**config.mk**
```make
export PLATFORM = ihp-sg13g2
export DESIGN_NAME = fetch_stage
export DESIGN_NICKNAME = d
export VERILOG_FILES = /design/src/rtl/fetch_stage.sv
export SDC_FILE = /design/constraint.sdc
export NUM_CORES = 1
export LEC_CHECK = 0
export BUFFER_PORTS_ARGS = -buffer_cell sg13g2_buf_2
export CAP_MARGIN = 0
export CORE_MARGIN = 20
export CORE_UTILIZATION = 35
export DETAILED_ROUTE_END_ITERATION = 8
export PLACE_DENSITY = 0.64
export SLEW_MARGIN = 10
export SYNTH_ARGS = -nofsm -noshare
export SYNTH_HDL_FRONTEND = slang
export SYNTH_SLANG_ARGS = --single-unit
export TNS_END_PERCENT = 1
```
**constraint.sdc**
```tcl
create_clock -name clk -period 1.8 [get_ports clk]
set_input_delay 0.54 -clock clk [delete_from_list [all_inputs] [get_ports clk]]
set_output_delay 0.54 -clock clk [all_outputs]
set_load 0.05 [all_outputs]
```
**src/rtl/fetch_stage.sv**
```systemverilog
// Instruction-fetch stage: owns the PC, presents it to inst_memory and
// captures the returned word into the IF/ID register. Handles stall,
// branch/jump redirect with flush, and stops fetching on HALT.
module fetch_stage #(
  parameter int unsigned                  PC_WIDTH    = 16,
  parameter int unsigned                  INSTR_WIDTH = 16,
  parameter int unsigned                  PC_STEP     = 4,
  parameter logic [PC_WIDTH-1:0]          RESET_PC    = 16'h0000,
  parameter logic [INSTR_WIDTH-1:0]       HALT_INSTR  = 16'hFFFF,
  parameter logic [INSTR_WIDTH-1:0]       NOP_INSTR   = 16'h0000
) (
  input  logic                   clk,
  input  logic                   reset,
  input  logic                   stall,
  input  logic                   branch_taken,
  input  logic [PC_WIDTH-1:0]    branch_target,
  input  logic                   jump,
  input  logic [PC_WIDTH-1:0]    jump_target,
  output logic [PC_WIDTH-1:0]    imem_addr,
  input  logic [INSTR_WIDTH-1:0] imem_data,
  output logic [INSTR_WIDTH-1:0] ifid_instr,
  output logic [PC_WIDTH-1:0]    ifid_pc,
  output logic [PC_WIDTH-1:0]    ifid_pc_next,
  output logic                   ifid_valid,
  output logic                   halted
);

  typedef enum logic {
    ST_RUN  = 1'b0,
    ST_HALT = 1'b1
  } state_t;

  state_t                 state_q, state_d;
  logic [PC_WIDTH-1:0]    pc_q, pc_d;
  logic [INSTR_WIDTH-1:0] ifid_instr_q, ifid_instr_d;
  logic [PC_WIDTH-1:0]    ifid_pc_q, ifid_pc_d;
  logic [PC_WIDTH-1:0]    ifid_pc_next_q, ifid_pc_next_d;
  logic                   ifid_valid_q, ifid_valid_d;

  logic                   redirect;
  logic [PC_WIDTH-1:0]    redirect_raw;
  logic [PC_WIDTH-1:0]    redirect_pc;
  logic [PC_WIDTH-1:0]    pc_plus_step;

  // Redirect target selection (branch is older than jump) and sequential PC
  always_comb begin
    redirect     = branch_taken | jump;
    redirect_raw = branch_taken ? branch_target : jump_target;
    redirect_pc  = {redirect_raw[PC_WIDTH-1:2], 2'b00};
    pc_plus_step = pc_q + PC_WIDTH'(PC_STEP);
  end

  // Next-state logic: redirect > stall > sequential in RUN; HALT emits bubbles
  always_comb begin
    state_d        = state_q;
    pc_d           = pc_q;
    ifid_instr_d   = ifid_instr_q;
    ifid_pc_d      = ifid_pc_q;
    ifid_pc_next_d = ifid_pc_next_q;
    ifid_valid_d   = ifid_valid_q;

    unique case (state_q)
      ST_RUN: begin
        if (redirect) begin
          pc_d         = redirect_pc;
          ifid_instr_d = NOP_INSTR;
          ifid_valid_d = 1'b0;
        end else if (!stall) begin
          ifid_instr_d   = imem_data;
          ifid_pc_d      = pc_q;
          ifid_pc_next_d = pc_plus_step;
          ifid_valid_d   = 1'b1;
          if (imem_data == HALT_INSTR) begin
            state_d = ST_HALT;
          end else begin
            pc_d = pc_plus_step;
          end
        end
      end
      ST_HALT: begin
        ifid_instr_d = NOP_INSTR;
        ifid_valid_d = 1'b0;
        if (redirect) begin
          pc_d    = redirect_pc;
          state_d = ST_RUN;
        end
      end
      default: state_d = ST_RUN;
    endcase
  end

  // State registers with synchronous reset
  always_ff @(posedge clk) begin
    if (reset) begin
      state_q        <= ST_RUN;
      pc_q           <= RESET_PC;
      ifid_instr_q   <= NOP_INSTR;
      ifid_pc_q      <= '0;
      ifid_pc_next_q <= '0;
      ifid_valid_q   <= 1'b0;
    end else begin
      state_q        <= state_d;
      pc_q           <= pc_d;
      ifid_instr_q   <= ifid_instr_d;
      ifid_pc_q      <= ifid_pc_d;
      ifid_pc_next_q <= ifid_pc_next_d;
      ifid_valid_q   <= ifid_valid_d;
    end
  end

  assign imem_addr    = pc_q;
  assign ifid_instr   = ifid_instr_q;
  assign ifid_pc      = ifid_pc_q;
  assign ifid_pc_next = ifid_pc_next_q;
  assign ifid_valid   = ifid_valid_q;
  assign halted       = (state_q == ST_HALT);

endmodule
```
==> metrics.md, run 1 <==
| Metric | Value |
|---|---|
| CP required | `around 1.3 ns` |
| Most frequent cells in the layout | `buf_2 (110), nor2_1 (62), dfrbpq_1 (60), tiehi (60), a21oi_1 (57)` |
| Worst skew pair latency | `between 0.3 and 0.4 ns` |
| Final Cycle Share | `84.80%` |
| Core ar. | `about 17000 µm²` |
| Setup repair bufs after CTS | `0` |
| Grt ovf | `0` |
| Status | `finished with violations` |
| CTS tree | `done` |
| Max Root-Sink Buffers | `2` |
| Via count | `around 3200` |
| Worst EP arrival | `between 0.9 and 1 ns` |
| #FFs+latches synth | `60` |
| Cell count after synthesis | `between 300 and 400` |
| Initial DRC Count | `~140` |
| Final #Nets | `650` |
| Post-DRT Antenna Nets | `0` |
| Overall power | `3.335 mW` |
| Crit path time final | `1.526 ns` |
| Fillers | `1056` |
| Top-Level Pins | `119` |
| RSZ-0062 raised after global routing | `false` |
| Relative slew slack | `83.36%` |
| Register clock-pin slew on the reported worst setup and hold paths | `0.03 ns` |
| Synth-to-Final Area Change | `29.94%` |
| Die area | `29440 µm²` |
| Pwr per Cell Area | `about 420 nW/µm²` |
| Final TNS setup | `0 ns` |
| Most common cell after layout, fill and taps aside | `buf_2` |
| CP Max Fanout | `8` |
| Row Count | `34` |
| Final hold violations | `0` |
| Post-synthesis cell area | `around 6100 µm²` |
| DP HPWL | `11820 µm` |
| Port bufs | `108` |
| TritonRoute pass-1 iters | `4` |
| Post-Syn Area per Cell | `15.23 µm²` |
| Routed wire per std cell | `between 20 and 25 µm` |
| Share of layout cells above drive strength 1 | `23.21%` |
| Routed WL | `14490 µm` |
| Gpl congestion | `between 0.5 and 0.6` |
| CP endpoint kind | `output pin` |
| Worst Clk Skew | `about 0.0044 ns` |
| First-pass GRT wire length | `roughly 22000 µm` |
| Yosys Warn Count | `1` |
| PostCTS Resize Cnt | `0` |
| Slew Viols, Final | `0` |
| Maximum vdd drop | `roughly 3.3 mV` |
| H-tree depth | `4` |
| Failing checks | `max-fanout violations` |
| Drc violations | `0` |
| Die width | `~170 µm` |
| Leakage | `a little under 600 nW` |
| CP bufs+invs | `2` |
| Fmax | `around 660 MHz` |
| Total CTS buffers | `17` |
| CP Class | `flop to output pin` |
| HP Class | `flop to flop` |
| Worst-Margin Slew | `0.4173 ns` |
| Synth cell types | `35` |
| CTS Root Cell | `buf_4` |
| Setup Viol. Count Final | `0` |
| CP max-delay cell | `dfrbpq_1` |
| Cells along the critical path | `buf_1, buf_2` |
| CP peak stage delay | `about 0.23 ns` |
| Starting Density | `between 30% and 40%` |
| Die span in y | `~170 µm` |
| Initial antenna violation count | `0` |
| Detailed-route vias per instance | `about 5.3` |
| Max-fanout violation count | `1` |
| # clock sinks | `60` |
| Hold WS | `0.2949 ns` |
| Antenna diodes | `0` |
| Post-CTS Hold Fix Bufs | `0` |
| Largest net degree at the start of global routing | `17` |
| CP startpoint kind | `flop` |
| # Taps | `0` |
| Seq/Total Area, Yosys | `48.50%` |
| Max-cap violations | `0` |
| Ys flop type | `dfrbpq_1` |
| Vias in the first global route | `around 3300` |
| GRT Total Usage | `6.828%` |
| Crit path max-delay family | `buffers and inverters` |
==> through the flow <==
stage | utilization (%) | cell area, µm² | setup slack (ns) | instances
floorplan | - | 6525 | 0.3667 | 462
finish | 46.76 | 7875 | 0.2736 | 599
CTS | 46.76 | 7875 | 0.2612 | 599
global placement | 44.30 | 7461 | 0.1601 | 578
global route | 46.76 | 7875 | 0.1929 | 599
detailed placement | 44.30 | 7461 | 0.1314 | 578
==> metal layers <==
layer	wire length, µm	GRT usage, %	vias up
Metal5	10	0	-
Metal4	103	0	2
Metal3	6707	11.22	30
Metal2	7668	16.70	1410
Metal1	-	-	1719
==> path summary, 6_finish.rpt <==
| path | endpoint | slack [ns] | startpoint | cells after the start |
|---|---|---|---|---|
| setup reg to reg | imem_addr[10]$_SDFFE_PP0P_ | 0.40 | imem_addr[9]$_SDFFE_PP0P_ | 5 |
| setup / recovery | imem_addr[2] | 0.27 | imem_addr[2]$_SDFFE_PP0P_ | 2 |
| hold / removal | ifid_pc[15]$_SDFFE_PP0P_ | 0.29 | ifid_pc[15]$_SDFFE_PP0P_ | 2 |
| hold reg to reg | ifid_pc[15]$_SDFFE_PP0P_ | 0.29 | ifid_pc[15]$_SDFFE_PP0P_ | 2 |
==> state kept, by name, indices dropped and copies added (netlist names) <==
signal	count
halted	1
ifid_instr	16
ifid_pc	14
ifid_pc_next	14
ifid_valid	1
imem_addr	14
==> power by group <==
part	internal, mW	switching (mW)	total (mW)
sequential	1.87	0.0260	1.89
combinational	0.126	0.248	0.374
clock	0.675	0.394	1.07
==> synthesized netlist by cell type (all sizes together), types with 2 or more instances <==
library cell	instances	share of area, %
nor2	63	7.6
nand4	8	1.4
nand2b	7	1.0
nor3	25	4.0
mux2	5	1.5
inv	5	0.45
a22oi	5	0.90
xnor2	7	1.7
buf	37	6.3
nor2b	2	0.30
a21oi	58	8.8
dfrbpq	60	49
xor2	6	1.4
nand2	41	4.9
o21ai	22	3.3
nand3	9	1.3
nor4	4	0.90
or2	7	1.2
and2	19	2.8
==> final cells by class <==
cell class,count,area [µm²],area share [%]
multi-input combinational,293,2683,34.08
timing repair buffer,154,1332,16.91
clock buffer,17,391.9,4.977
sequential,60,2939,37.33
clock inverter,4,21.77,0.2765
inverter,5,27.22,0.3456
tie,66,479.0,6.083
==> worst reg2reg max path: cells and delay by family, from the launching register on <==
family	cells	stage delay [ns]
and+or+nand+nor	3	0.85
DFF	1	0.26
AOI/OAI and AO/OA	2	0.17
==> kinds of logic after synthesis <==
family,count (synthesis),synth area share (%)
AOI/OAI and AO/OA,86,13.20
xor gates and xnor gates,13,3.114
buffers and inverters,43,6.976
DFF,60,48.50
muxes,5,1.497
other,2,0.2395
and+or+nand+nor,189,26.47
(Power assumes the default switching activity.)
==> run 2: changes to the inputs <==
- clock period: 1.8 -> 1.55 ns (I/O delays scaled with it)
==> metrics.md, run 2 (synthesis results as in run 1) <==
| Metric | Value |
|---|---|
| Relative slew slack | `90.87% (+7.5 points)` |
| Failing checks | `max-fanout violations` |
| Maximum vdd drop | `8.081 mV (+150%)` |
| Die span in y | `171.6 µm (unchanged)` |
| GR peak layer | `Metal2` |
| CP bufs+invs | `2 (unchanged)` |
| Register clock-pin slew on the reported worst setup and hold paths | `0.03 ns (about the same)` |
| First-pass GRT wire length | `22250 µm (+0.75%)` |
| Initial antenna violation count | `0 (unchanged)` |
| Routed WL | `14520 µm (+0.19%)` |
| Fmax | `roughly 730 MHz` |
| Slew Viols, Final | `0 (unchanged)` |
| Row Count | `34 (unchanged)` |
| Post-DRT Antenna Nets | `0 (unchanged)` |
| Drc violations | `0 (unchanged)` |
| Core ar. | `16840 µm² (unchanged)` |
| Die area | `29440 µm² (unchanged)` |
| Share of layout cells above drive strength 1 | `24.30% (+1.1 points)` |
| CTS tree | `done` |
| Synth-to-Final Area Change | `30.81%` |
| Port bufs | `108 (unchanged)` |
| PostCTS Resize Cnt | `0 (unchanged)` |
| Die width | `171.6 µm (unchanged)` |
| Via count | `3155 (-0.19%)` |
| TritonRoute pass-1 iters | `4 (unchanged)` |
| Detailed-route vias per instance | `5.215 (-1.2%)` |
| Design Area, Final | `7927 µm² (+0.67%)` |
| HP Class | `flop to flop` |
| Grt Metal2 use | `16.87% (+0.17 points)` |
| Final TNS setup | `0 ns (unchanged)` |
| Most common cell after layout, fill and taps aside | `buf_2` |
| GRT Total Usage | `6.842% (+0.014 points)` |
| CP required | `1.08 ns (-0.18 ns)` |
| Overall power | `3.875 mW (+16%)` |
| Total CTS buffers | `17 (unchanged)` |
| Worst Clk Skew | `0.002657 ns (-0.001769 ns)` |
| CP max-delay cell | `dfrbpq_1` |
| Leakage | `588.9 nW (about the same)` |
| Setup repair bufs after CTS | `0 (unchanged)` |
| Crit path max-delay family | `buffers and inverters` |
| Largest register FFs | `16 (unchanged)` |
| Antenna diodes | `0 (unchanged)` |
| Worst skew pair latency | `0.33 ns (about the same)` |
| CTS Root Cell | `buf_4` |
| Max Root-Sink Buffers | `2 (unchanged)` |
| Cells along the critical path | `buf_1, buf_2` |
| Placed inst area | `7513 µm² (+0.71%)` |
| Gpl congestion | `0.5588 (-0.78%)` |
| DP HPWL | `11770 µm (-0.40%)` |
| Crit path time final | `~1.4 ns` |
| Worst-Margin Slew | `0.2289 ns (-0.1884 ns)` |
| Grt ovf | `0 (unchanged)` |
| Pwr per Cell Area | `488.8 nW/µm² (+15%)` |
| # Taps | `0 (unchanged)` |
| Initial DRC Count | `138 (+1.5%)` |
| Max-fanout violation count | `1 (unchanged)` |
| DP Cell Count | `584 (+1.0%)` |
| Final hold violations | `0 (unchanged)` |
| Largest net degree at the start of global routing | `17 (unchanged)` |
| Status | `finished with violations` |
| Most frequent cells in the layout | `buf_2 (119), nor2_1 (62), dfrbpq_1 (60), tiehi (60), a21oi_1 (57)` |
| Worst EP arrival | `0.91 ns (-0.08 ns)` |
| CP Class | `flop to output pin` |
| CP startpoint kind | `flop` |
| CP endpoint kind | `output pin` |
| Final Cycle Share | `between 80 and 90%` |
| Top-Level Pins | `119 (unchanged)` |
| Max-cap violations | `0 (unchanged)` |
| Setup Viol. Count Final | `0 (unchanged)` |
| Final Non-Filler Cells | `605 (+1.0%)` |
| RSZ-0062 raised after global routing | `false` |
| H-tree depth | `4 (unchanged)` |
| Metal4 GRT Util | `0% (unchanged)` |
| Vias in the first global route | `3343 (+0.78%)` |
| Final #Nets | `656 (+0.92%)` |
| CP peak stage delay | `0.26 ns (+0.03 ns)` |
| Metal3 usage | `11.14% (-0.084 points)` |
| Starting Density | `35.98% (unchanged)` |
| CP Max Fanout | `7 (-1)` |
| Post-CTS Hold Fix Bufs | `0 (unchanged)` |
| # clock sinks | `60 (unchanged)` |
| Routed wire per std cell | `23.99 µm (-0.81%)` |
==> run 2: cell count changes in the layout (fill, tap and decap cells not counted) <==
cell	before	now
buf_2	110	119
buf_4	3	2
buf_1	42	40
==> run 2: cell type report <==
class | instances | area, µm²
repair buffers | 160 | 1384
clock buffers | 17 | 391.9
tie cells | 66 | 479.0
fillers | 1052 | 8914
multi-input cells | 293 | 2683
flip-flops and latches | 60 | 2939
clock inverters | 4 | 21.77
inverters | 5 | 27.22
==> run 2: path summary, 6_finish.rpt <==
kind,slack (ns),from,end,cells past startpoint
worst max-delay path,0.18,imem_addr[3]$_SDFFE_PP0P_,imem_addr[3],2
worst min-delay path,0.29,ifid_valid$_SDFFE_PP0P_,ifid_valid$_SDFFE_PP0P_,2
worst max register to register,0.27,imem_addr[3]$_SDFFE_PP0P_,imem_addr[10]$_SDFFE_PP0P_,6
worst min register to register,0.29,ifid_valid$_SDFFE_PP0P_,ifid_valid$_SDFFE_PP0P_,2
==> run 2: metrics by stage <==
step | hold WS (ns) | setup slack [ns] | util, %
6_report | 0.2931 | 0.1762 | 47.07
3_5_place_dp | 0.2844 | -0.01504 | 44.61
4_1_cts | 0.2938 | 0.1392 | 47.07
5_1_grt | 0.2912 | 0.09613 | 47.07
3_3_place_gp | 0.2788 | 0.004313 | 44.61
2_1_floorplan | 0.4168 | 0.1917 | -
==> run 2: power by group <==
part           internal [mW]  switching, mW  total [mW]
clock                  0.784          0.457        1.24
sequential              2.17         0.0296        2.20
combinational          0.150          0.288       0.438
==> run 2: worst reg2reg max path, stage by stage (launching register included) <==
cell	delay (ns)
dfrbpq_1	0.26
nand4_1	0.15
buf_1	0.19
nor2_1	0.21
a22oi_1	0.11
or2_2	0.15
a21oi_1	0.07
==> run 2: layer usage <==
metal,routed length (µm),vias up
Metal1,-,1728
Metal2,7667,1393
Metal3,6670,34
Metal4,177,0
Metal5,0,-
==> run 3: changes to the inputs <==
--- a/config.mk
+++ b/config.mk
@@ -11,3 +11,5 @@
 export CORE_UTILIZATION = 35
+export CTS_BUF_LIST = sg13g2_buf_8 sg13g2_buf_16
 export DETAILED_ROUTE_END_ITERATION = 8
+export GPL_TIMING_DRIVEN = 0
 export PLACE_DENSITY = 0.64
==> constraint.sdc (replaced) <==
create_clock -name clk -period 1.55 [get_ports clk]
set_input_delay 0 -clock clk [delete_from_list [all_inputs] [get_ports clk]]
set_output_delay 0 -clock clk [all_outputs]
set_load 0.05 [all_outputs]
==> metrics.md, run 3 (synthesis results as in run 1) <==
| Metric | Value |
|---|---|
| Worst-Margin Slew | `0.3500 ns (+0.1210 ns)` |
| Slew Viols, Final | `0 (unchanged)` |
| Initial antenna violation count | `0 (unchanged)` |
| Antenna diodes | `0 (unchanged)` |
| Port bufs | `106 (-1.9%)` |
| Hold WS | `0.04770 ns (-0.2454 ns)` |
| Routed wire per std cell | `25.37 µm (+5.7%)` |
| Row Count | `34 (unchanged)` |
| Most common cell after layout, fill and taps aside | `buf_2` |
| Fmax | `690.5 MHz (-5.1%)` |
| CP endpoint kind | `flop` |
| DP HPWL | `13140 µm (+12%)` |
| Area occupied by multi-input gates | `2683 µm² (unchanged)` |
| Crit path to | `imem_addr[10]$_SDFFE_PP0P_` |
| Max-cap violations | `0 (unchanged)` |
| Final Cycle Share | `93.43% (+4.8 points)` |
| CP startpoint kind | `flop` |
| Max-fanout violation count | `1 (unchanged)` |
| Share of layout cells above drive strength 1 | `24.22% (-0.079 points)` |
| Routed WL | `16230 µm (+12%)` |
| H-tree depth | `4 (unchanged)` |
| Most frequent cells in the layout | `buf_2 (117), nor2_1 (62), dfrbpq_1 (60), tiehi (60), a21oi_1 (57)` |
| Drc violations | `0 (unchanged)` |
| Vias in the first global route | `3655 (+9.3%)` |
| Top-Level Pins | `119 (unchanged)` |
| Critical Path Start | `halted$_SDFF_PP0_` |
| Max Root-Sink Buffers | `2 (unchanged)` |
| Pwr per Cell Area | `547.2 nW/µm² (+12%)` |
| DP Cell Count | `597 (+2.2%)` |
| CP Max Fanout | `8 (+1)` |
| Relative slew slack | `86.04% (-4.8 points)` |
| Failing checks | `max-fanout violations` |
| CP required | `1.71 ns (+0.63 ns)` |
| Crit path time final | `1.448 ns (+0.07434 ns)` |
| RR Startpoint | `halted$_SDFF_PP0_` |
| First-pass GRT wire length | `24910 µm (+12%)` |
| Starting Density | `35.98% (unchanged)` |
| Die span in y | `171.6 µm (unchanged)` |
| # clock sinks | `60 (unchanged)` |
| Worst EP arrival | `1.61 ns (+0.70 ns)` |
| Via count | `3443 (+9.1%)` |
| Overall power | `4.833 mW (+25%)` |
| Final #Nets | `691 (+5.3%)` |
| Largest net degree at the start of global routing | `17 (unchanged)` |
| Post-DRT Antenna Nets | `0 (unchanged)` |
| GRT Total Usage | `7.675% (+0.83 points)` |
| Grt ovf | `0 (unchanged)` |
| Worst Reg-to-Reg Cells | `8 (+2)` |
| Core ar. | `16840 µm² (unchanged)` |
| Maximum vdd drop | `5.240 mV (-35%)` |
| Leakage | `559.1 nW (-5.1%)` |
| Die area | `29440 µm² (unchanged)` |
| Status | `finished with violations` |
| CTS tree | `done` |
| Worst skew pair latency | `0.29 ns (-0.04 ns)` |
| CP Class | `flop to flop` |
| HP Class | `primary input to flop` |
| Storage cell area | `2939 µm² (unchanged)` |
| Worst Clk Skew | `0.004294 ns (+0.001636 ns)` |
| Detailed-route vias per instance | `5.380 (+3.2%)` |
| # Taps | `0 (unchanged)` |
| RSZ-0062 raised after global routing | `false` |
| Synth-to-Final Area Change | `45.75%` |
| Largest register FFs | `16 (unchanged)` |
| TritonRoute pass-1 iters | `4 (unchanged)` |
| Die width | `171.6 µm (unchanged)` |
| R2R Path End | `imem_addr[10]$_SDFFE_PP0P_` |
| CTS Root Cell | `buf_8` |
| Final Non-Filler Cells | `640 (+5.8%)` |
| Fillers | `970 (-7.8%)` |
| Gpl congestion | `0.5680 (+1.6%)` |
| Final hold violations | `0 (unchanged)` |
| Initial DRC Count | `231 (+67%)` |
| Setup Viol. Count Final | `0 (unchanged)` |
| Total CTS buffers | `17 (unchanged)` |
| Register clock-pin slew on the reported worst setup and hold paths | `0.03 ns (about the same)` |
| R2R Setup Slk | `0.10 ns (-0.17 ns)` |
run 3: changes by cell type in the layout (fill, tap and decap cells not counted), sizes merged:
cell,change
dlygate4sd3,+22
buf,+12
dlygate4sd2,+1
run 3: per-stage QoR:
step / area, µm² / util, % / TNS [ns] / setup slack (ns)
after floorplan: 6525 / - / 0 / 0.2668
after global placement: 7486 / 44.45 / 0 / 0.3396
after detailed placement: 7697 / 45.70 / -0.1060 / -0.06047
after CTS: 8827 / 52.41 / 0 / 0.05642
after global routing: 8833 / 52.45 / 0 / 0.01731
final: 8833 / 52.45 / 0 / 0.1018
run 3: per-layer routing:
layer | part of all wire, % | vias to the layer above | wire (µm) | track usage [%]
Metal3 | 46 | 82 | 7521 | 12.61
Metal4 | 2.6 | 0 | 421 | 0
Metal2 | 51 | 1559 | 8292 | 18.78
Metal5 | 0 | - | 0 | 0
Metal1 | - | 1802 | - | -
run 3: worst min path at each step:
stage,from,end,slack [ns],cells past startpoint
2_1_floorplan,imem_data[10],ifid_instr[10]$_SDFFE_PP0P_,0.12,2
3_3_place_gp,reset,ifid_pc_next[11]$_SDFFE_PP0P_,0.17,2
3_5_place_dp,reset,ifid_pc_next[11]$_SDFFE_PP0P_,0.18,2
4_1_cts,branch_target[4],imem_addr[4]$_SDFFE_PP0P_,0.04,5
5_1_grt,jump_target[8],imem_addr[8]$_SDFFE_PP0P_,0.08,5
6_report,branch_target[4],imem_addr[4]$_SDFFE_PP0P_,0.05,5
run 3: final cells by class:
class	count	area share (%)
flip-flops and latches	60	33.28
multi-input cells	293	30.38
repair buffers	157	17.40
clock buffers	17	8.484
tie cells	66	5.423
plain buffers	38	4.478
inverters	5	0.3081
clock inverters	4	0.2465
run 3: power by group:
group          total (mW)  internal, mW  switching, mW
Sequential           2.20          2.17         0.0326
Clock                2.13          1.55          0.579
Combinational       0.504         0.197          0.307
run 3: worst max-delay path, cell delays in order (launching register included):
cell,delay [ns]
dfrbpq_1,0.25
or3_1,0.14
buf_4,0.11
buf_1,0.16
buf_4,0.15
buf_1,0.19
a22oi_1,0.11
or2_2,0.15
a21oi_1,0.07
run 3: what timing repair did:
action | CTS | global route
hold endpoints to repair | 25 | 0
setup buffers | 0 | 0
resized for setup | 0 | 3
hold buffers | 22 | 0
setup endpoints to repair | 0 | 9
